This run uses the IHP SG13G2 PDK with a modified .lib file. The gates' delay, capacitance and power values were changed, so the results differ from those of the original IHP SG13G2. The other PDK files (.lef, .gds, wire RC) are unchanged.

## src/rtl/sram_port_arbiter_pkg.sv

```systemverilog
//------------------------------------------------------------------------------
// Module  : sram_arb_pkg
// Brief   : Shared types and constants for the SRAM port arbiter.
// Revision: 1.0 - initial release
//------------------------------------------------------------------------------
`default_nettype none

package sram_arb_pkg;

  localparam int SRAM_WORD_BITS = 14;
  localparam int SRAM_RANGE_HI  = 16;
  localparam int TAG_ID_BITS    = 3;

  typedef enum logic [0:0] {
    ARB    = 1'b0,
    LOCKED = 1'b1
  } state_e;

  typedef struct packed {
    logic                   valid;
    logic [TAG_ID_BITS-1:0] id;
    logic                   we;
    logic                   err;
  } resp_tag_t;

endpackage

`default_nettype wire

```

## src/rtl/sram_port_arbiter_if.sv

```systemverilog
//------------------------------------------------------------------------------
// Module  : sram_port_arbiter_if
// Brief   : Requester, response and SRAM-side bundle of the SRAM port arbiter.
// Revision: 1.0 - initial release
//------------------------------------------------------------------------------
`default_nettype none

interface sram_port_arbiter_if #(
  parameter int NUM_REQ = 3
);

  logic [NUM_REQ-1:0]    req_valid;
  logic [NUM_REQ-1:0]    req_ready;
  logic [NUM_REQ-1:0]    req_we;
  logic [NUM_REQ*4-1:0]  req_wstrb;
  logic [NUM_REQ*32-1:0] req_addr;
  logic [NUM_REQ*32-1:0] req_wdata;
  logic [NUM_REQ-1:0]    req_lock;
  logic [NUM_REQ-1:0]    resp_valid;
  logic                  resp_err;
  logic [31:0]           resp_rdata;
  logic [3:0]            sram_WEB;
  logic [31:0]           sram_addr;
  logic [31:0]           sram_wdata;
  logic [31:0]           sram_rdata;

  // master = requesters plus the SRAM macro; slave = the arbiter
  modport master (
    output req_valid, req_we, req_wstrb, req_addr, req_wdata, req_lock, sram_rdata,
    input  req_ready, resp_valid, resp_err, resp_rdata, sram_WEB, sram_addr, sram_wdata
  );

  modport slave (
    input  req_valid, req_we, req_wstrb, req_addr, req_wdata, req_lock, sram_rdata,
    output req_ready, resp_valid, resp_err, resp_rdata, sram_WEB, sram_addr, sram_wdata
  );

endinterface

`default_nettype wire

```

## src/rtl/sram_port_arbiter_rr_picker.sv

```systemverilog
//------------------------------------------------------------------------------
// Module  : rr_picker
// Brief   : Combinational round-robin pick: first set bit at or after ptr_i.
// Revision: 1.0 - initial release
//------------------------------------------------------------------------------
`default_nettype none

module rr_picker #(
  parameter int NUM_REQ = 3,
  parameter int IDW     = 2
) (
  input  logic [NUM_REQ-1:0] valid_i,
  input  logic [IDW-1:0]     ptr_i,
  output logic [NUM_REQ-1:0] grant_o,
  output logic [IDW-1:0]     idx_o,
  output logic               any_o
);

  logic [IDW:0] w_pos;

  // Scan from farthest to nearest so the nearest valid candidate wins.
  always_comb begin
    grant_o = '0;
    idx_o   = '0;
    any_o   = 1'b0;
    w_pos   = '0;
    for (int i = NUM_REQ - 1; i >= 0; i--) begin
      w_pos = {1'b0, ptr_i} + (IDW+1)'(i);
      if (w_pos >= (IDW+1)'(NUM_REQ)) begin
        w_pos = w_pos - (IDW+1)'(NUM_REQ);
      end
      if (valid_i[w_pos[IDW-1:0]]) begin
        idx_o = w_pos[IDW-1:0];
        any_o = 1'b1;
      end
    end
    if (any_o) begin
      grant_o[idx_o] = 1'b1;
    end
  end

endmodule

`default_nettype wire

```

## src/rtl/sram_port_arbiter.sv

```systemverilog
//------------------------------------------------------------------------------
// Module  : sram_port_arbiter
// Brief   : Round-robin, burst-lockable arbiter sharing one single-port SRAM.
// Revision: 1.0 - initial release
//------------------------------------------------------------------------------
`default_nettype none

module sram_port_arbiter
  import sram_arb_pkg::*;
#(
  parameter int NUM_REQ   = 3,
  parameter int MAX_BURST = 16
) (
  input logic                clk,
  input logic                rst,
  sram_port_arbiter_if.slave bus
);

  localparam int IDW = (NUM_REQ > 1) ? $clog2(NUM_REQ) : 1;
  localparam int CW  = $clog2(MAX_BURST + 1);
  localparam logic [CW-1:0]  C_BURST_LAST = CW'(MAX_BURST - 1);
  localparam logic [IDW-1:0] C_LAST_ID    = IDW'(NUM_REQ - 1);

  state_e         state_q;
  logic [IDW-1:0] rr_ptr_q;
  logic [IDW-1:0] owner_q;
  logic [CW-1:0]  burst_cnt_q;
  resp_tag_t      tag_q;
  logic [31:0]    addr_q;
  logic [31:0]    wdata_q;

  logic [NUM_REQ-1:0] w_owner_oh;
  logic [NUM_REQ-1:0] w_elig;
  logic [NUM_REQ-1:0] w_grant;
  logic [IDW-1:0]     w_idx;
  logic               w_any;
  logic [31:0]        w_sel_addr;
  logic [31:0]        w_sel_wdata;
  logic [3:0]         w_sel_strb;
  logic               w_sel_we;
  logic               w_sel_lock;
  logic               w_in_range;
  logic [31:0]        w_word;
  logic               w_unused_lsb;

  assign w_owner_oh = NUM_REQ'(1) << owner_q;

  // A locked owner that drops valid releases the port in the same cycle.
  always_comb begin
    w_elig = bus.req_valid;
    if (state_q == LOCKED && bus.req_valid[owner_q]) begin
      w_elig = bus.req_valid & w_owner_oh;
    end
    if (rst) begin
      w_elig = '0;
    end
  end

  rr_picker #(
    .NUM_REQ (NUM_REQ),
    .IDW     (IDW)
  ) u_pick (
    .valid_i (w_elig),
    .ptr_i   (rr_ptr_q),
    .grant_o (w_grant),
    .idx_o   (w_idx),
    .any_o   (w_any)
  );

  assign w_sel_addr   = bus.req_addr[w_idx*32 +: 32];
  assign w_sel_wdata  = bus.req_wdata[w_idx*32 +: 32];
  assign w_sel_strb   = bus.req_wstrb[w_idx*4 +: 4];
  assign w_sel_we     = bus.req_we[w_idx];
  assign w_sel_lock   = bus.req_lock[w_idx];
  assign w_in_range   = (w_sel_addr[31:SRAM_RANGE_HI] == '0);
  assign w_word       = {{(32-SRAM_WORD_BITS){1'b0}}, w_sel_addr[SRAM_WORD_BITS+1:2]};
  assign w_unused_lsb = ^w_sel_addr[1:0];

  assign bus.req_ready  = w_grant;
  assign bus.sram_addr  = w_any ? w_word : addr_q;
  assign bus.sram_wdata = w_any ? w_sel_wdata : wdata_q;
  assign bus.sram_WEB   = (w_any && w_sel_we && w_in_range) ? ~w_sel_strb : 4'hF;

  assign bus.resp_valid = tag_q.valid ? (NUM_REQ'(1) << tag_q.id) : '0;
  assign bus.resp_err   = tag_q.valid & tag_q.err;
  assign bus.resp_rdata = (tag_q.valid && !tag_q.we && !tag_q.err) ? bus.sram_rdata : 32'h0;

  always_ff @(posedge clk or posedge rst) begin
    if (rst) begin
      state_q     <= ARB;
      rr_ptr_q    <= '0;
      owner_q     <= '0;
      burst_cnt_q <= '0;
      tag_q       <= '0;
      addr_q      <= '0;
      wdata_q     <= '0;
    end else begin
      tag_q <= '{valid: w_any,
                 id:    w_any ? TAG_ID_BITS'(w_idx) : '0,
                 we:    w_any & w_sel_we,
                 err:   w_any & ~w_in_range};
      if (w_any) begin
        addr_q   <= w_word;
        wdata_q  <= w_sel_wdata;
        rr_ptr_q <= (w_idx == C_LAST_ID) ? '0 : w_idx + 1'b1;
        if (state_q == LOCKED && w_idx == owner_q) begin
          if (w_sel_lock && burst_cnt_q < C_BURST_LAST) begin
            burst_cnt_q <= burst_cnt_q + 1'b1;
          end else begin
            state_q     <= ARB;
            burst_cnt_q <= '0;
          end
        end else if (w_sel_lock && MAX_BURST > 1) begin
          state_q     <= LOCKED;
          owner_q     <= w_idx;
          burst_cnt_q <= CW'(1);
        end else begin
          state_q     <= ARB;
          burst_cnt_q <= '0;
        end
      end else if (state_q == LOCKED) begin
        state_q     <= ARB;
        burst_cnt_q <= '0;
      end
    end
  end

endmodule

`default_nettype wire

```

## src/flat_wrapper.sv

```systemverilog
// flat-port wrapper written by rule: the top's interface ports become plain ports
module sram_port_arbiter_flat import sram_arb_pkg::*;
#(
  parameter int NUM_REQ   = 3,
  parameter int MAX_BURST = 16
)
  (clk, rst, bus_req_valid, bus_req_we, bus_req_wstrb, bus_req_addr, bus_req_wdata, bus_req_lock, bus_sram_rdata, bus_req_ready, bus_resp_valid, bus_resp_err, bus_resp_rdata, bus_sram_WEB, bus_sram_addr, bus_sram_wdata);
  sram_port_arbiter_if #(.NUM_REQ(NUM_REQ)) bus_i ();
  input logic clk;
  input logic rst;
  input wire logic [$bits(bus_i.req_valid)-1:0] bus_req_valid;
  input wire logic [$bits(bus_i.req_we)-1:0] bus_req_we;
  input wire logic [$bits(bus_i.req_wstrb)-1:0] bus_req_wstrb;
  input wire logic [$bits(bus_i.req_addr)-1:0] bus_req_addr;
  input wire logic [$bits(bus_i.req_wdata)-1:0] bus_req_wdata;
  input wire logic [$bits(bus_i.req_lock)-1:0] bus_req_lock;
  input wire logic [$bits(bus_i.sram_rdata)-1:0] bus_sram_rdata;
  output wire logic [$bits(bus_i.req_ready)-1:0] bus_req_ready;
  output wire logic [$bits(bus_i.resp_valid)-1:0] bus_resp_valid;
  output wire logic [$bits(bus_i.resp_err)-1:0] bus_resp_err;
  output wire logic [$bits(bus_i.resp_rdata)-1:0] bus_resp_rdata;
  output wire logic [$bits(bus_i.sram_WEB)-1:0] bus_sram_WEB;
  output wire logic [$bits(bus_i.sram_addr)-1:0] bus_sram_addr;
  output wire logic [$bits(bus_i.sram_wdata)-1:0] bus_sram_wdata;
  assign bus_i.req_valid = bus_req_valid;
  assign bus_i.req_we = bus_req_we;
  assign bus_i.req_wstrb = bus_req_wstrb;
  assign bus_i.req_addr = bus_req_addr;
  assign bus_i.req_wdata = bus_req_wdata;
  assign bus_i.req_lock = bus_req_lock;
  assign bus_i.sram_rdata = bus_sram_rdata;
  assign bus_req_ready = bus_i.req_ready;
  assign bus_resp_valid = bus_i.resp_valid;
  assign bus_resp_err = bus_i.resp_err;
  assign bus_resp_rdata = bus_i.resp_rdata;
  assign bus_sram_WEB = bus_i.sram_WEB;
  assign bus_sram_addr = bus_i.sram_addr;
  assign bus_sram_wdata = bus_i.sram_wdata;
  sram_port_arbiter #(.NUM_REQ(NUM_REQ), .MAX_BURST(MAX_BURST)) u_core (.clk(clk), .rst(rst), .bus(bus_i));
endmodule
```

## config.mk

```make
export PLATFORM = ihp-sg13g2
export DESIGN_NAME = sram_port_arbiter_flat
export DESIGN_NICKNAME = d
export VERILOG_FILES = /design/src/rtl/sram_port_arbiter_pkg.sv /design/src/rtl/sram_port_arbiter_if.sv /design/src/rtl/sram_port_arbiter_rr_picker.sv /design/src/rtl/sram_port_arbiter.sv /design/src/flat_wrapper.sv
export SDC_FILE = /design/constraint.sdc
export NUM_CORES = 1
export LEC_CHECK = 0
export ABC_CLOCK_PERIOD_IN_PS = 2600
export BUFFER_PORTS_ARGS = -buffer_cell sg13g2_buf_2
export CORE_MARGIN = 20
export CORE_UTILIZATION = 39
export DETAILED_ROUTE_END_ITERATION = 12
export LIB_FILES = /design/modified/sg13g2_stdcell_typ_1p20V_25C.lib
export PLACE_DENSITY_LB_ADDON = 0.1
export SETUP_SLACK_MARGIN = 0.05
export SYNTH_ARGS = -nofsm -noshare
export SYNTH_HDL_FRONTEND = slang
export SYNTH_HIERARCHICAL = 1
export SYNTH_SLANG_ARGS = --single-unit
```

## constraint.sdc

```tcl
create_clock -name clk -period 2.6 [get_ports clk]
set_clock_uncertainty 0.15 [all_clocks]
set_input_delay 0.39 -clock clk [delete_from_list [all_inputs] [get_ports clk]]
set_output_delay 0.39 -clock clk [all_outputs]
set_load 0.02 [all_outputs]
```

## ihp-sg13g2_excerpts/config.mk

```make
# Excerpt of ihp-sg13g2/config.mk
# A value set with ?= is a default, which the design's own settings replace.
export DONT_USE_CELLS += \
sg13g2_lgcp_1 \
sg13g2_sighold \
sg13g2_slgcp_1 \
sg13g2_dfrbp_2
export MIN_ROUTING_LAYER    ?= Metal2
export MAX_ROUTING_LAYER    ?= Metal5
```

## ihp-sg13g2_excerpts/tech.lef

```lef
# Excerpt of ihp-sg13g2/lef/sg13g2_tech.lef
LAYER Metal2
  TYPE ROUTING ;
  DIRECTION VERTICAL ;
  PITCH 0.48 ;
  WIDTH 0.20 ;
END Metal2
LAYER Metal3
  TYPE ROUTING ;
  DIRECTION HORIZONTAL ;
  PITCH 0.42 ;
  WIDTH 0.20 ;
END Metal3
LAYER Metal4
  TYPE ROUTING ;
  DIRECTION VERTICAL ;
  PITCH 0.48 ;
  WIDTH 0.20 ;
END Metal4
LAYER Metal5
  TYPE ROUTING ;
  DIRECTION HORIZONTAL ;
  PITCH 0.42 ;
  WIDTH 0.20 ;
END Metal5
# Excerpt of ihp-sg13g2/lef/sg13g2_stdcell.lef
SITE CoreSite
  CLASS CORE ;
  SIZE 0.48 BY 3.78 ;
END CoreSite
```

## ihp-sg13g2_excerpts/setRC.tcl

```tcl
# Excerpt of ihp-sg13g2/setRC.tcl
# Resistance in kohm and capacitance in pF, per um of wire. Final timing uses extracted values instead.
set_layer_rc -layer Metal2 -resistance 2.53519E-03 -capacitance 1.69121E-04
set_layer_rc -layer Metal3 -resistance 1.54329E-03 -capacitance 1.82832E-04
set_layer_rc -layer Metal4 -resistance 6.31424E-04 -capacitance 1.66454E-04
set_layer_rc -layer Metal5 -resistance 6.84051E-04 -capacitance 8.57431E-05
set_wire_rc -signal -resistance 2.07259E-03 -capacitance 1.73072E-04
set_wire_rc -clock -resistance 2.48603E-03 -capacitance 1.44812E-04
```

## ihp-sg13g2_excerpts/modified/cells.lib

```liberty
/* Modified .lib (not the original IHP SG13G2 values) */
/* An excerpt, not the whole library; the values are the modified ones that the flow read. It holds,
   for a selection of cell families, the type with the most instances after synthesis of the first
   run. Some cells of the worst setup path after layout of the first run are included. Delay tables
   are given for some arcs of that path, cut to the rows and columns near its slews and loads. Of an
   arc's conditions, only those that set its delay on the path are kept. The other tables are
   samples, cut to their first index points. Other cells, attributes and tables are omitted. */
/* /design/modified/sg13g2_stdcell_typ_1p20V_25C.lib (modified) */
library (sg13g2_stdcell_typ_1p20V_25C) {
  delay_model : table_lookup;
  capacitive_load_unit (1,pf);
  leakage_power_unit : "1pW";
  time_unit : "1ns";
  voltage_unit : "1V";
  input_threshold_pct_fall : 50;
  input_threshold_pct_rise : 50;
  nom_voltage : 1.2;
  output_threshold_pct_fall : 50;
  output_threshold_pct_rise : 50;
  slew_lower_threshold_pct_fall : 20;
  slew_lower_threshold_pct_rise : 20;
  slew_upper_threshold_pct_fall : 80;
  slew_upper_threshold_pct_rise : 80;
  power_lut_template (POWER_7x7ds1) {
    variable_1 : input_transition_time;
    variable_2 : total_output_net_capacitance;
  }
  lu_table_template (TIMING_DELAY_7x7ds1) {
    variable_1 : input_net_transition;
    variable_2 : total_output_net_capacitance;
  }
  power_lut_template (passive_POWER_7x1ds1) {
    variable_1 : input_transition_time;
  }
  cell (sg13g2_a22oi_1) {
    area : 10.8486;
    cell_leakage_power : 119.424;
    pin (Y) {
      direction : "output";
      function : "!((A1*A2)+(B1*B2))";
      timing () {
        related_pin : "B1";
        timing_sense : negative_unate;
        timing_type : combinational;
        when : "(A1 * !A2)";
        cell_rise (TIMING_DELAY_7x7ds1) {
          index_1 ("0.0186, 0.0966, 0.174");
          index_2 ("0.001, 0.0234");
          values ( \
            "0.0450396, 0.149535", \
            "0.0691989, 0.177929", \
            "0.0856779, 0.205111" \
          );
        }
      }
      internal_power () {
        related_pin : "B2";
        rise_power (POWER_7x7ds1) {
          index_1 ("0.0186, 0.0966");
          index_2 ("0.001, 0.0234, 0.039");
          values ( \
            "0.00323952, 0.00354542, 0.00353065", \
            "0.002908, 0.00326234, 0.00333798" \
          );
        }
      }
    }
    pin (A1) {
      direction : "input";
      capacitance : 0.00232771;
    }
    pin (A2) {
      direction : "input";
      capacitance : 0.00232177;
    }
    pin (B1) {
      direction : "input";
      capacitance : 0.0022784;
    }
    pin (B2) {
      direction : "input";
      capacitance : 0.00226154;
    }
  }
  cell (sg13g2_and2_1) {
    area : 9.072;
    cell_leakage_power : 88.0704;
    pin (X) {
      direction : "output";
      function : "(A*B)";
    }
    pin (A) {
      direction : "input";
      capacitance : 0.00213575;
    }
    pin (B) {
      direction : "input";
      capacitance : 0.00213034;
    }
  }
  cell (sg13g2_and3_1) {
    area : 12.7008;
    pin (X) {
      direction : "output";
      function : "(A*B*C)";
      timing () {
        related_pin : "C";
        timing_sense : positive_unate;
        timing_type : combinational;
        cell_fall (TIMING_DELAY_7x7ds1) {
          index_1 ("0.0186, 0.0966, 0.174");
          index_2 ("0.001, 0.0234");
          values ( \
            "0.0497699, 0.0920218", \
            "0.0774706, 0.12024", \
            "0.0962438, 0.140003" \
          );
        }
      }
    }
    pin (A) {
      direction : "input";
      capacitance : 0.00213;
    }
    pin (B) {
      direction : "input";
      capacitance : 0.0021121;
    }
    pin (C) {
      direction : "input";
      capacitance : 0.00211888;
    }
  }
  cell (sg13g2_buf_1) {
    area : 7.2576;
    cell_leakage_power : 95.9758;
    pin (X) {
      direction : "output";
      function : "A";
    }
    pin (A) {
      direction : "input";
      capacitance : 0.00215022;
    }
  }
  cell (sg13g2_buf_2) {
    area : 9.072;
    pin (X) {
      direction : "output";
      function : "A";
      timing () {
        related_pin : "A";
        timing_sense : positive_unate;
        timing_type : combinational;
        cell_rise (TIMING_DELAY_7x7ds1) {
          index_1 ("0.0186, 0.0966");
          index_2 ("0.001, 0.0468, 0.078, 0.1296");
          values ( \
            "0.0499008, 0.11232, 0.151271, 0.215307", \
            "0.0832225, 0.146603, 0.185512, 0.249503" \
          );
        }
      }
    }
    pin (A) {
      direction : "input";
      capacitance : 0.0024883;
    }
  }
  cell (sg13g2_dfrbpq_1) {
    area : 48.9888;
    cell_leakage_power : 326.73;
    pin (Q) {
      direction : "output";
      function : "IQ";
      timing () {
        related_pin : "CLK";
        timing_sense : non_unate;
        timing_type : rising_edge;
        cell_fall (TIMING_DELAY_7x7ds1) {
          index_1 ("0.0186, 0.0966");
          index_2 ("0.001, 0.0234, 0.039");
          values ( \
            "0.128057, 0.173568, 0.202297", \
            "0.159272, 0.204888, 0.23373" \
          );
        }
      }
    }
    pin (CLK) {
      direction : "input";
      capacitance : 0.00252041;
      internal_power () {
        rise_power (passive_POWER_7x1ds1) {
          index_1 ("0.0186, 0.0966");
          values ( \
            "0.0086165, 0.00831519" \
          );
        }
      }
    }
    pin (D) {
      direction : "input";
      capacitance : 0.00129185;
    }
    pin (RESET_B) {
      direction : "input";
      capacitance : 0.00462886;
    }
    ff (IQ,IQN) {
      clear : "RESET_B'";
      clocked_on : "CLK";
      next_state : "D";
    }
  }
  cell (sg13g2_inv_1) {
    area : 5.4432;
    cell_leakage_power : 52.9227;
    pin (Y) {
      direction : "output";
      function : "!(A)";
      timing () {
        related_pin : "A";
        timing_sense : negative_unate;
        timing_type : combinational;
        cell_rise (TIMING_DELAY_7x7ds1) {
          index_1 ("0.0186, 0.0966");
          index_2 ("0.001, 0.0234, 0.039");
          values ( \
            "0.0158348, 0.0653706, 0.0986655", \
            "0.0306717, 0.0980818, 0.132703" \
          );
        }
      }
    }
    pin (A) {
      direction : "input";
      capacitance : 0.00324022;
    }
  }
  cell (sg13g2_mux2_1) {
    area : 18.144;
    cell_leakage_power : 209.388;
    pin (X) {
      direction : "output";
      function : "(!S*A0)+(S*A1)";
      timing () {
        related_pin : "S";
        timing_sense : negative_unate;
        timing_type : combinational;
        when : "(A0 * !A1)";
        cell_rise (TIMING_DELAY_7x7ds1) {
          index_1 ("0.0186, 0.0966");
          index_2 ("0.001, 0.0234");
          values ( \
            "0.100539, 0.160779", \
            "0.129511, 0.189842" \
          );
        }
      }
      internal_power () {
        related_pin : "S";
        rise_power (POWER_7x7ds1) {
          index_1 ("0.0186, 0.0966");
          index_2 ("0.001, 0.0234");
          values ( \
            "0.00916754, 0.00955194", \
            "0.00907528, 0.0094402" \
          );
        }
      }
    }
    pin (A0) {
      direction : "input";
      capacitance : 0.00308641;
    }
    pin (A1) {
      direction : "input";
      capacitance : 0.00320192;
    }
    pin (S) {
      direction : "input";
      capacitance : 0.00560584;
    }
  }
  cell (sg13g2_nand3_1) {
    area : 9.072;
    pin (Y) {
      direction : "output";
      function : "!(A*B*C)";
      timing () {
        related_pin : "C";
        timing_sense : negative_unate;
        timing_type : combinational;
        cell_fall (TIMING_DELAY_7x7ds1) {
          index_1 ("0.0186, 0.0966");
          index_2 ("0.001, 0.0234");
          values ( \
            "0.0565796, 0.190588", \
            "0.082064, 0.221525" \
          );
        }
      }
    }
    pin (A) {
      direction : "input";
      capacitance : 0.002563;
    }
    pin (B) {
      direction : "input";
      capacitance : 0.00267845;
    }
    pin (C) {
      direction : "input";
      capacitance : 0.00265146;
    }
  }
  cell (sg13g2_nand3b_1) {
    area : 12.7008;
    cell_leakage_power : 173.536;
    pin (Y) {
      direction : "output";
      function : "!(!A_N*B*C)";
    }
    pin (A_N) {
      direction : "input";
      capacitance : 0.00197808;
    }
    pin (B) {
      direction : "input";
      capacitance : 0.00264605;
    }
    pin (C) {
      direction : "input";
      capacitance : 0.00266096;
    }
  }
  cell (sg13g2_nor2_1) {
    area : 7.2576;
    cell_leakage_power : 48.0956;
    pin (Y) {
      direction : "output";
      function : "!(A+B)";
    }
    pin (A) {
      direction : "input";
      capacitance : 0.00237173;
    }
    pin (B) {
      direction : "input";
      capacitance : 0.00227687;
    }
  }
  cell (sg13g2_nor2b_1) {
    area : 9.072;
    pin (Y) {
      direction : "output";
      function : "!(A+!B_N)";
      timing () {
        related_pin : "B_N";
        timing_sense : positive_unate;
        timing_type : combinational;
        cell_fall (TIMING_DELAY_7x7ds1) {
          index_1 ("0.0186, 0.0966");
          index_2 ("0.001, 0.0234");
          values ( \
            "0.0559823, 0.107273", \
            "0.0877076, 0.14012" \
          );
        }
      }
    }
    pin (A) {
      direction : "input";
      capacitance : 0.00228031;
    }
    pin (B_N) {
      direction : "input";
      capacitance : 0.00176743;
    }
  }
  cell (sg13g2_o21ai_1) {
    area : 9.072;
    cell_leakage_power : 75.984;
    pin (Y) {
      direction : "output";
      function : "!((A1+A2)*B1)";
      timing () {
        related_pin : "A2";
        timing_sense : negative_unate;
        timing_type : combinational;
        cell_rise (TIMING_DELAY_7x7ds1) {
          index_1 ("0.0186, 0.0966");
          index_2 ("0.001, 0.0234, 0.039");
          values ( \
            "0.0356751, 0.131982, 0.197479", \
            "0.0536174, 0.153715, 0.219427" \
          );
        }
      }
    }
    pin (A1) {
      direction : "input";
      capacitance : 0.00367499;
    }
    pin (A2) {
      direction : "input";
      capacitance : 0.00364125;
    }
    pin (B1) {
      direction : "input";
      capacitance : 0.0034985;
    }
  }
  cell (sg13g2_or2_1) {
    area : 9.072;
    cell_leakage_power : 119.491;
    pin (X) {
      direction : "output";
      function : "(A+B)";
      timing () {
        related_pin : "A";
        timing_sense : positive_unate;
        timing_type : combinational;
        cell_rise (TIMING_DELAY_7x7ds1) {
          index_1 ("0.0186, 0.0966, 0.174");
          index_2 ("0.001, 0.0234, 0.039");
          values ( \
            "0.0529847, 0.115001, 0.155828", \
            "0.0879186, 0.150426, 0.191303", \
            "0.110447, 0.173772, 0.21461" \
          );
        }
      }
    }
    pin (A) {
      direction : "input";
      capacitance : 0.00222187;
    }
    pin (B) {
      direction : "input";
      capacitance : 0.00206741;
    }
  }
  cell (sg13g2_xnor2_1) {
    area : 14.5152;
    cell_leakage_power : 194.767;
    pin (Y) {
      direction : "output";
      function : "!(A^B)";
      timing () {
        related_pin : "A";
        timing_sense : non_unate;
        timing_type : combinational;
        cell_rise (TIMING_DELAY_7x7ds1) {
          index_1 ("0.0186, 0.0966");
          index_2 ("0.001, 0.0234, 0.039");
          values ( \
            "0.0484125, 0.165909, 0.245949", \
            "0.0729246, 0.194539, 0.274902" \
          );
        }
      }
    }
    pin (A) {
      direction : "input";
      capacitance : 0.00522826;
    }
    pin (B) {
      direction : "input";
      capacitance : 0.00473213;
    }
  }
}
```

The following results are with the modified .lib, not the original.
-- Use of the excerpt's cells after synthesis of the first run
- cells by type (cell type ; number ; area of all instances (sq um)):
    dfrbpq_1 ; 78 ; 3821.1
    mux2_1 ; 56 ; 1016.1
    a22oi_1 ; 53 ; 575.0
    nor2_1 ; 48 ; 348.4
    and2_1 ; 38 ; 344.7
    nor2b_1 ; 28 ; 254.0
    buf_1 ; 20 ; 145.2
    inv_1 ; 10 ; 54.4
    buf_2 ; 8 ; 72.6
    o21ai_1 ; 6 ; 54.4
    and3_1 ; 5 ; 63.5
    nand3b_1 ; 4 ; 50.8
    nand3_1 ; 3 ; 27.2
    or2_1 ; 3 ; 27.2
    xnor2_1 ; 2 ; 29.0
    types not in the excerpt (17) ; 104 ; 1204.8
    all cells ; 466 ; 8088.4

-- Slew, load and delay along the final worst setup path of the first run
With extracted wires. A load is pins plus wire; the timer also models wire resistance, so a delay can differ from the table's value at that load.
- path kind: register to output
- clock arrival at the launching flip-flop: 0.2431 ns
- arcs (cell type ; arc ; edges ; wire delay to the input (ns) ; slew at the input (ns) ; load (pF) ; cell delay (ns)):
    dfrbpq_1 ; CLK->Q ; rise->fall ; 0.0000 ; 0.0233 ; 0.0293 ; 0.1861
    mux2_1 ; S->X ; fall->rise ; 0.0003 ; 0.0791 ; 0.0084 ; 0.1430
    nand3_1 ; C->Y ; rise->fall ; 0.0001 ; 0.0438 ; 0.0027 ; 0.0751
    and3_1 ; C->X ; fall->fall ; 0.0000 ; 0.0532 ; 0.0071 ; 0.0736
    nor2b_1 ; B_N->Y ; fall->fall ; 0.0001 ; 0.0243 ; 0.0080 ; 0.0743
    o21ai_1 ; A2->Y ; fall->rise ; 0.0001 ; 0.0379 ; 0.0035 ; 0.0510
    nor2b_2 ; B_N->Y ; rise->rise ; 0.0000 ; 0.0447 ; 0.0181 ; 0.1346
    buf_4 ; A->X ; rise->rise ; 0.0001 ; 0.0861 ; 0.0396 ; 0.1231
    buf_4 ; A->X ; rise->rise ; 0.0005 ; 0.0498 ; 0.0511 ; 0.1141
    buf_2 ; A->X ; rise->rise ; 0.0010 ; 0.0589 ; 0.0570 ; 0.1424
    mux2_1 ; S->X ; rise->fall ; 0.0006 ; 0.1090 ; 0.0041 ; 0.1606
    a22oi_1 ; B1->Y ; fall->rise ; 0.0000 ; 0.0327 ; 0.0059 ; 0.0725
    a21oi_1 ; A2->Y ; rise->fall ; 0.0001 ; 0.0701 ; 0.0047 ; 0.0628
    buf_2 ; A->X ; fall->fall ; 0.0000 ; 0.0465 ; 0.0294 ; 0.0997
- data arrival time: 1.7598 ns
- data required time: 2.0600 ns
- setup slack: 0.3002 ns

The following results are with the modified .lib, not the original.
==> results of run 1 <==
[state kept, by name, indices dropped and copies added, names as in the netlist]
| name | cells |
|---|---|
| u_core/addr_q | 32 |
| u_core/wdata_q | 32 |
| u_core/tag_q | 5 |
| u_core/burst_cnt_q | 4 |
| u_core/owner_q | 2 |
| u_core/rr_ptr_q | 2 |
| u_core/state_q | 1 |
[metrics by stage]
stage / setup WS (ns) / power, W / std cells / cell area, um2
CTS: 0.185 / 0.00411 / 859 / 12000
detailed placement: 0.243 / 0.00249 / 840 / 11300
global route: 0.0909 / 0.00425 / 859 / 12000
floorplan: 0.179 / 0.00205 / 466 / 8090
global placement: 0.287 / 0.00247 / 840 / 11300
finish: 0.300 / 0.00408 / 859 / 12000
[cell type report]
type / instances / share of cell area, %
Sequential cell: 78 / 31.7
Multi-Input combinational cell: 335 / 30.6
Clock buffer: 19 / 6.38
Inverter: 11 / 0.528
Timing Repair Buffer: 416 / 30.7
[cells by family after synthesis]
| logic type | Yosys count | synth area share, % |
|---|---|---|
| muxes | 57 | 12.8 |
| xor gates and xnor gates | 4 | 0.718 |
| AOI/OAI and AO/OA | 117 | 14.6 |
| and+or+nand+nor | 157 | 17.3 |
| DFF | 78 | 47.2 |
| buffers and inverters | 53 | 7.25 |
[final timing paths]
check,startpoint,to,slack (ns),depth (start not counted)
worst max-delay path,u_core/owner_q[0]$_DFFE_PP0P_,bus_sram_wdata[16],0.30,13
worst min-delay path,u_core/addr_q[26]$_DFF_PP0_,u_core/addr_q[26]$_DFF_PP0_,0.08,1
worst max register to register,u_core/owner_q[0]$_DFFE_PP0P_,u_core/burst_cnt_q[2]$_DFFE_PP0P_,0.91,12
worst min register to register,u_core/addr_q[26]$_DFF_PP0_,u_core/addr_q[26]$_DFF_PP0_,0.08,1
max in group asynchronous,rst,u_core/tag_q[5]$_DFF_PP0_,1.20,7
min in group asynchronous,rst,u_core/rr_ptr_q[0]$_DFFE_PP0P_,0.34,3
[layout by cell type (no fill, tap or decap), drive strengths merged, types with 3 or more instances in the layout]
cell type	netlist	routed
nand3b	4	4
o21ai	6	6
nor3	4	4
buf	42	435
nand4	3	3
nor4	11	11
nand2	6	6
dfrbpq	78	78
a21o	5	5
mux2	57	57
nor2	48	48
nand3	3	3
inv	11	11
or2	3	3
a22oi	53	53
a21oi	52	52
nor2b	28	28
and2	38	38
and3	5	5
[power groups by stage]
stage                     Combinational, W  Sequential (W)  Clock, W
final                             0.000985         0.00150   0.00160
after global placement            0.000975         0.00150         0
after floorplan                   0.000561         0.00149         0
after CTS                         0.000991         0.00150   0.00162
after detailed placement          0.000987         0.00151         0
after global routing               0.00107         0.00151   0.00167
[what timing repair did]
action,4_1_cts,5_1_grt
setup endpoints to repair,0,14
gates resized for setup,0,3
setup buffers,0,0
[routing by layer]
metal | vias up | share of wire, % | routed length (um) | GRT usage, %
Metal5 | - | 0 | 0 | 0
Metal4 | 0 | 2.1 | 529 | 0
Metal3 | 79 | 46 | 11600 | 16.2
Metal2 | 2089 | 52 | 13100 | 23.6
Metal1 | 2503 | - | - | -
==> qor.yml, run 1 <==
drv_fanout: 1
tap_cells: 0
root_buffer: "buf_8"
die_y_um: 184
ys_ff_latch: 78
synth_most_common_cell: "dfrbpq_1"
ant_nets: 0
worstSetupPathType: "flop to output pin"
seqPwrFrac_pct: 36.7
hp-class: "flop to flop"
max_slew_margin_pct: 91.2
drive_gt1_share_pct: 44.9
synthTopCellsByCount: "dfrbpq_1, mux2_1, a22oi_1"
grt_remaining_overflow: 0
drt_wl_total_mm: 25.2
cp.required_ns: 2.06
clkPwrFrac_pct: 39.2
via_per_inst: 5.44
netlist_instances: 466
grt_pass1_vias: 5051
swShare_pct: 21.7
tightestPinTransition_ns: 0.221
maxCapViolations: 0
antenna_found_initial: 0
setup_viol: 0
gp_congestion: 0.633
portBuffers: 347
die_area_mm2: 0.0339
final_net_count: 1106
slew_violations: 0
status: "complete, but fails checks"
dp_hpwl_mm: 21.9
grt_pass1_wl_mm: 36.6
grt.total_usage_pct: 9.76
max_stage_delay_ns: 0.19
fillCellCount: 1058
holdBufCountCts: 0
clk_pin_slew_worst_paths_ns: 0.02
drtPass1Iterations: 4
multi_input_area_mm2: 0.00369
critPathMaxFanout: 8
cts_tree: "built"
netlist_area_mm2: 0.00809
syn_avg_cell_area_um2: 17.4
crit_slowest_cell: "dfrbpq_1"
die_w_um: 184
drc: 0
htreeDepth: 4
synth_nets: 713
fin_crit_sh_pct: 88.5
setup_tns_ns: 0
finalHoldViolCount: 0
clock_latency_ns: 0.24
p_switching_w: 0.000885
synth_area_leaders: "dfrbpq_1, mux2_1, a22oi_1, a21oi_1, nor2_1"
synth_seq_area_share_pct: 47.2
io_pins: 354
cts.sinks: 78
endpoint_kind: "output pin"
clockBufferDepth: 2
insertedDiodeCount: 0
wl_per_cell_um: 29.3
synth_warnings: 5
start_util_pct: 40.3
startpoint_type: "flop"
violations: "max-fanout violations"
core_mm2: 0.0201
rows: 37
grt_setup_unrepaired: "false"
cp_cell_sequence: "mux2_1 > nand3_1 > and3_1 > nor2b_1 > o21ai_1 > nor2b_2 > buf_4 > buf_4 > buf_2 > mux2_1 > a22oi_1 > a21oi_1 > buf_2"
crit_buf_inv: 4
crit_arrival_ns: 1.76
first_iter_violations: 164
leakagePower_nw: 429
synth_top_area_share_pct: 47.2
ys.flop_type: "dfrbpq_1"
yosys.area.top_type: "dfrbpq_1"
combPwrFrac_pct: 24.1
whs_ns: 0.0788
powerDensity_mw_per_mm2: 339
fmax_mhz: 435
synth_cell_types: 32
ir_drop_v: 0.00399
syn_to_final_growth_pct: 48.8
period_needed_ns: 2.30
vias: 4671
regArea_mm2: 0.00382
numCtsBuffers: 17
path_delay_family: "buffers and inverters"
final_core_util_pct: 60.0
p_int_w: 0.00319
grt_max_degree: 17
No activity file was read; power rests on OpenSTA's default activity.
==> inputs of run 2 (changes only) <==
--- a/config.mk
+++ b/config.mk
@@ -7,7 +7,6 @@
 export LEC_CHECK = 0
 export ABC_CLOCK_PERIOD_IN_PS = 2600
 export BUFFER_PORTS_ARGS = -buffer_cell sg13g2_buf_2
-export CORE_MARGIN = 20
 export CORE_UTILIZATION = 39
 export DETAILED_ROUTE_END_ITERATION = 12
 export LIB_FILES = /design/modified/sg13g2_stdcell_typ_1p20V_25C.lib
The following results are with the modified .lib, not the original.
==> qor.yml, run 2 (synthesis gave the netlist of run 1 again) <==
status: "complete, but fails checks"
violations: "max-fanout violations"
via_per_inst: 5.44  # about the same
clk_pin_slew_worst_paths_ns: 0.02  # about the same
numCtsBuffers: 17  # unchanged
final_area_mm2: 0.0120  # -0.17%
path_depth: 14  # +1
crit_start: "u_core/owner_q[0]$_DFFE_PP0P_"
cp_cell_sequence: "mux2_1 > a22oi_1 > nor2b_1 > a21oi_1 > inv_1 > o21ai_1 > nor2b_1 > buf_4 > buf_4 > buf_2 > mux2_1 > a22oi_1 > a21oi_1 > buf_2"
path_delay_family: "buffers and inverters"
cts_tree: "built"
final_core_util_pct: 59.9  # -0.099 points
maxCapViolations: 0  # unchanged
drive_gt1_share_pct: 44.5  # -0.48 points
htreeDepth: 4  # unchanged
fin_crit_sh_pct: 90.4  # +1.9 points
grt.total_usage_pct: 9.69  # -0.065 points
grt_remaining_overflow: 0  # unchanged
slew_violations: 0  # unchanged
crit_arrival_ns: 1.81  # +0.05 ns
die_area_mm2: 0.0321  # -5.4%
dpl_cell_area_mm2: 0.0112  # -0.13%
fmax_mhz: 425  # -2.2%
root_buffer: "buf_8"
grt_max_degree: 17  # unchanged
whs_ns: 0.0772  # -0.00160 ns
grt_util_metal3_pct: 15.1  # -1.1 points
powerDensity_mw_per_mm2: 339  # about the same
top_usage_layer: "Metal2"
crit_slowest_cell: "dfrbpq_1"
vias: 4662  # -0.19%
setup_viol: 0  # unchanged
finalHoldViolCount: 0  # unchanged
max_slew_margin_pct: 88.1  # -3.1 points
die_y_um: 179  # -2.7%
period_needed_ns: 2.35  # +0.0506 ns
grt_setup_unrepaired: "true"
core_mm2: 0.0201  # unchanged
clock_latency_ns: 0.25  # about the same
wl_per_cell_um: 28.6  # -2.6%
start_util_pct: 40.3  # unchanged
tap_cells: 0  # unchanged
crit_end: "bus_sram_wdata[12]"
grt_pass1_wl_mm: 34.9  # -4.7%
max_stage_delay_ns: 0.18  # about the same
dp_hpwl_mm: 21.3  # -3.0%
drc: 0  # unchanged
drt_wl_total_mm: 24.5  # -2.8%
crit_buf_inv: 5  # +1
ant_nets: 0  # unchanged
rows: 37  # unchanged
setup_tns_ns: 0  # unchanged
grt_pass1_vias: 4962  # -1.8%
tightestPinTransition_ns: 0.297  # +0.0769 ns
final_common_cell: "buf_2"
cts_setup_buffers: 0  # unchanged
portBuffers: 347  # unchanged
r2r-end: "u_core/burst_cnt_q[3]$_DFFE_PP0P_"
drv_fanout: 1  # unchanged
ff2ff_path_depth: 13  # +1
cts.sinks: 78  # unchanged
first_iter_violations: 287  # +75%
die_w_um: 179  # -2.7%
r2r_start: "u_core/owner_q[0]$_DFFE_PP0P_"
cp.required_ns: 2.06  # about the same
syn_to_final_growth_pct: 48.5
antenna_found_initial: 0  # unchanged
power.total_w: 0.00407  # -0.15%
drtPass1Iterations: 5  # +1
leakagePower_nw: 428  # -0.21%
layout_common_cells: "buf_2, dfrbpq_1, buf_1, mux2_1, a22oi_1"
hp-class: "flop to flop"
worstSetupPathType: "flop to output pin"
rrSetupSlack_ns: 0.76  # -0.15 ns
grt_use_metal4_pct: 0  # unchanged
clockBufferDepth: 2  # unchanged
io_pins: 354  # unchanged
grt_use_metal2_pct: 24.6  # +1.0 points
ir_drop_v: 0.00554  # +39%
final_net_count: 1104  # -0.18%
gp_congestion: 0.619  # -2.3%
insertedDiodeCount: 0  # unchanged
startpoint_type: "flop"
top_regs: "u_core/addr_q (32), u_core/wdata_q (32), u_core/tag_q (5)"
endpoint_kind: "output pin"
critPathMaxFanout: 8  # unchanged
==> run 2: cell types whose count changed in the layout (fill, tap and decap cells not counted) <==
| cell | previous run | this run |
|---|---|---|
| buf_2 | 359 | 354 |
| buf_1 | 56 | 58 |
| buf_4 | 2 | 3 |
| nor2b_1 | 27 | 28 |
| nor2b_2 | 1 | 0 |
==> run 2: where the power goes <==
part / switching [W] / internal (W)
Clock: 0.000364 / 0.00124
Sequential: 0.0000413 / 0.00145
Combinational: 0.000476 / 0.000501
Total: 0.000881 / 0.00319
==> run 2: worst min path at each step <==
| stage | slack [ns] | cells after the start | start | end |
|---|---|---|---|---|
| 2_1_floorplan | 0.06 | 2 | u_core/burst_cnt_q[3]$_DFFE_PP0P_ | u_core/burst_cnt_q[3]$_DFFE_PP0P_ |
| 3_3_place_gp | 0.07 | 2 | u_core/burst_cnt_q[3]$_DFFE_PP0P_ | u_core/burst_cnt_q[3]$_DFFE_PP0P_ |
| 3_5_place_dp | 0.07 | 1 | u_core/addr_q[20]$_DFF_PP0_ | u_core/addr_q[20]$_DFF_PP0_ |
| 4_1_cts | 0.08 | 1 | u_core/addr_q[20]$_DFF_PP0_ | u_core/addr_q[20]$_DFF_PP0_ |
| 5_1_grt | 0.09 | 1 | u_core/addr_q[20]$_DFF_PP0_ | u_core/addr_q[20]$_DFF_PP0_ |
| 6_report | 0.08 | 1 | u_core/addr_q[20]$_DFF_PP0_ | u_core/addr_q[20]$_DFF_PP0_ |
==> run 2: timing repair <==
action	CTS	global route
endpoints found under the setup margin	0	5
gates resized for setup	0	1
hold buffers	0	0
==> run 2: metal layers <==
layer	part of all wire, %	routed length [um]	vias to the layer above
Metal5	0.020	5	-
Metal4	1.5	361	2
Metal3	43	10600	76
Metal2	55	13500	2090
Metal1	-	-	2494
==> run 2: final cells by class <==
class	count	area, um2
fillers	1080	8060
clock buffers	19	767
flip-flops and latches	78	3820
repair buffers	414	3680
inverters	11	63.5
multi-input cells	335	3680
==> run 2: metrics by stage <==
stage | setup WS, ns | instances
6_report | 0.250 | 857
4_1_cts | 0.164 | 857
5_1_grt | 0.0339 | 857
2_1_floorplan | 0.179 | 466
3_5_place_dp | 0.246 | 838
3_3_place_gp | 0.292 | 838
==> inputs of run 3 (changes only) <==
--- a/config.mk
+++ b/config.mk
@@ -5,6 +5,7 @@
 export SDC_FILE = /design/constraint.sdc
 export NUM_CORES = 1
 export LEC_CHECK = 0
+export ABC_AREA = 1
 export ABC_CLOCK_PERIOD_IN_PS = 2600
 export BUFFER_PORTS_ARGS = -buffer_cell sg13g2_buf_2
 export CORE_UTILIZATION = 39
The following results are with the modified .lib, not the original.
==> qor.yml, run 3 <==
dp_slack_ns: 0.0928  # -0.153 ns
ys.flop_type: "dfrbpq_1"
grt.total_usage_pct: 10.6  # +0.87 points
synthTopCellsByCount: "a22oi_1, dfrbpq_1, a21oi_1"
io_pins: 354  # unchanged
clockBufferDepth: 2  # unchanged
grt_pass1_wl_mm: 36.8  # +5.5%
wl_per_cell_um: 27.5  # -3.7%
fmax_mhz: 418  # -1.8%
netlist_instances: 516  # +11%
syn_avg_cell_area_um2: 14.9  # -14%
powerDensity_mw_per_mm2: 468  # +38%
status: "complete, but fails checks"
die_area_mm2: 0.0308  # -3.9%
die_w_um: 175  # -2.0%
drtPass1Iterations: 4  # -1
grt_remaining_overflow: 0  # unchanged
critPathMaxFanout: 8  # unchanged
start_util_pct: 40.4  # +0.048 points
synth_area_leaders: "dfrbpq_1, a22oi_1, a21oi_1, nor2b_1, inv_1"
fillCellCount: 1029  # -4.7%
tap_cells: 0  # unchanged
wl_metal4_um: 602  # +67%
maxCapViolations: 0  # unchanged
holdBufCountCts: 0  # unchanged
antenna_found_initial: 0  # unchanged
die_y_um: 175  # -2.0%
grt_pass1_vias: 5049  # +1.8%
ff2ff_path_depth: 17  # +4
syn_to_final_growth_pct: 55.4
setup_viol: 0  # unchanged
cp.required_ns: 2.06  # about the same
synth_most_common_cell: "a22oi_1"
gp_congestion: 0.602  # -2.7%
portBuffers: 347  # unchanged
hp-class: "flop to flop"
synth_nets: 763  # +7.0%
endpoint_kind: "output pin"
rows: 36  # -2.7%
synth_seq_area_share_pct: 49.7  # +2.4 points
finalWorstSetupSlack_ns: 0.207  # -0.0420 ns
vias: 4999  # +7.2%
final_common_cell: "buf_2"
clk_pin_slew_worst_paths_ns: 0.02  # about the same
startpoint_type: "flop"
tightestPinTransition_ns: 0.210  # -0.0877 ns
max_slew_margin_pct: 91.6  # +3.5 points
regArea_mm2: 0.00382  # unchanged
yosys.area.top_type: "dfrbpq_1"
finalHoldViolCount: 0  # unchanged
netlist_area_mm2: 0.00770  # -4.9%
ys_ff_latch: 78  # unchanged
ir_drop_v: 0.00737  # +33%
synth_top_area_share_pct: 49.7  # +2.4 points
core_mm2: 0.0191  # -5.0%
setup_tns_ns: 0  # unchanged
final_core_util_pct: 62.7  # +2.9 points
grt_max_degree: 17  # unchanged
synth_warnings: 5  # unchanged
violations: "max-fanout violations"
synth_cell_types: 28  # -13%
htreeDepth: 4  # unchanged
crit_start: "u_core/owner_q[1]$_DFFE_PP0P_"
post_layout_nonfiller_instances: 923  # +7.7%
drive_gt1_share_pct: 44.0  # -0.47 points
grt_setup_unrepaired: "false"
cts.sinks: 78  # unchanged
numCtsBuffers: 17  # unchanged
metal3_length_mm: 11.4  # +7.7%
drv_fanout: 1  # unchanged
insertedDiodeCount: 0  # unchanged
leakagePower_nw: 384  # -10%
dp_hpwl_mm: 22.0  # +3.2%
ant_nets: 0  # unchanged
via_per_inst: 5.42  # -0.44%
top_regs: "u_core/addr_q (32), u_core/wdata_q (32), u_core/tag_q (5)"
clock_latency_ns: 0.24  # about the same
metal2_length_mm: 13.4  # -1.1%
first_iter_violations: 243  # -15%
drc: 0  # unchanged
final_net_count: 1170  # +6.0%
hold_path_depth: 1  # unchanged
power.total_w: 0.00560  # +38%
holdCritStartpoint: "u_core/addr_q[15]$_DFF_PP0_"
period_needed_ns: 2.39  # +0.0420 ns
drt_wl_total_mm: 25.4  # +3.7%
multi_input_area_mm2: 0.00329  # -11%
slew_violations: 0  # unchanged
r2r_start: "u_core/owner_q[1]$_DFFE_PP0P_"
worstSetupPathType: "flop to output pin"
layout_common_cells: "buf_2, a22oi_1, dfrbpq_1, buf_1, a21oi_1"
root_buffer: "buf_8"
cts_tree: "built"
crit_arrival_ns: 1.85  # +0.04 ns
fin_crit_sh_pct: 92.0  # +1.6 points
place_inst: 902  # +7.6%
## run 3: area by class of cell
type                            count  share of cell area (%)
Timing Repair Buffer              422                    31.4
Sequential cell                    78                    31.9
Clock buffer                       19                    6.42
Inverter                           56                    2.75
Multi-Input combinational cell    348                    27.5
## run 3: where the power goes
group	total, W	switching, W	internal, W
Clock	0.00160	0.000364	0.00124
Combinational	0.00219	0.00121	0.000978
Sequential	0.00181	0.0000951	0.00172
Total	0.00560	0.00167	0.00393
## run 3: logic make-up after synthesis
| logic type | share of synthesized area (%) |
|---|---|
| simple gates | 20.4 |
| buf+inv | 7.83 |
| xor+xnor | 0.377 |
| flops | 49.7 |
| compound gates | 21.7 |
## run 3: critical path, stage by stage (launching register included)
cell      delay (ns)
dfrbpq_1        0.17
inv_1           0.07
nand3_1         0.05
nand2_1         0.06
o21ai_1         0.08
a21oi_1         0.07
nor2_2          0.09
nor2b_1         0.11
nor2_1          0.05
a21oi_2         0.05
o21ai_1         0.07
buf_2           0.09
nor2_1          0.08
buf_4           0.13
buf_1           0.13
a22oi_1         0.08
a22oi_1         0.10
buf_2           0.12
## run 3: worst paths after layout
kind	endpoint	slack, ns
max	bus_sram_wdata[14]	0.21
min	u_core/addr_q[15]$_DFF_PP0_	0.06
max reg2reg	u_core/burst_cnt_q[2]$_DFFE_PP0P_	0.75
min reg2reg	u_core/addr_q[15]$_DFF_PP0_	0.06
max in group asynchronous	u_core/wdata_q[23]$_DFF_PP0_	1.37
min in group asynchronous	u_core/wdata_q[20]$_DFF_PP0_	0.27
## run 3: layer usage
metal	GRT usage [%]	vias up	part of all wire [%]
Metal1	-	2641	-
Metal2	26.3	2278	53
Metal3	16.9	80	45
Metal4	0.0586	0	2.4
Metal5	0	-	0
## run 3: what timing repair did
| item | CTS | global route |
|---|---|---|
| pin swaps | 0 | 1 |
| gates resized for setup | 1 | 6 |
| setup endpoints to repair | 7 | 42 |
| setup buffers | 0 | 2 |
| endpoints found under the hold margin | 0 | 0 |
## run 3: through the flow
stage,cell area [um2],hold slack [ns]
floorplan,7700,0.0530
global placement,11100,0.0587
detailed placement,11100,0.0602
CTS,11900,0.0655
global route,12000,0.0731
finish,12000,0.0645
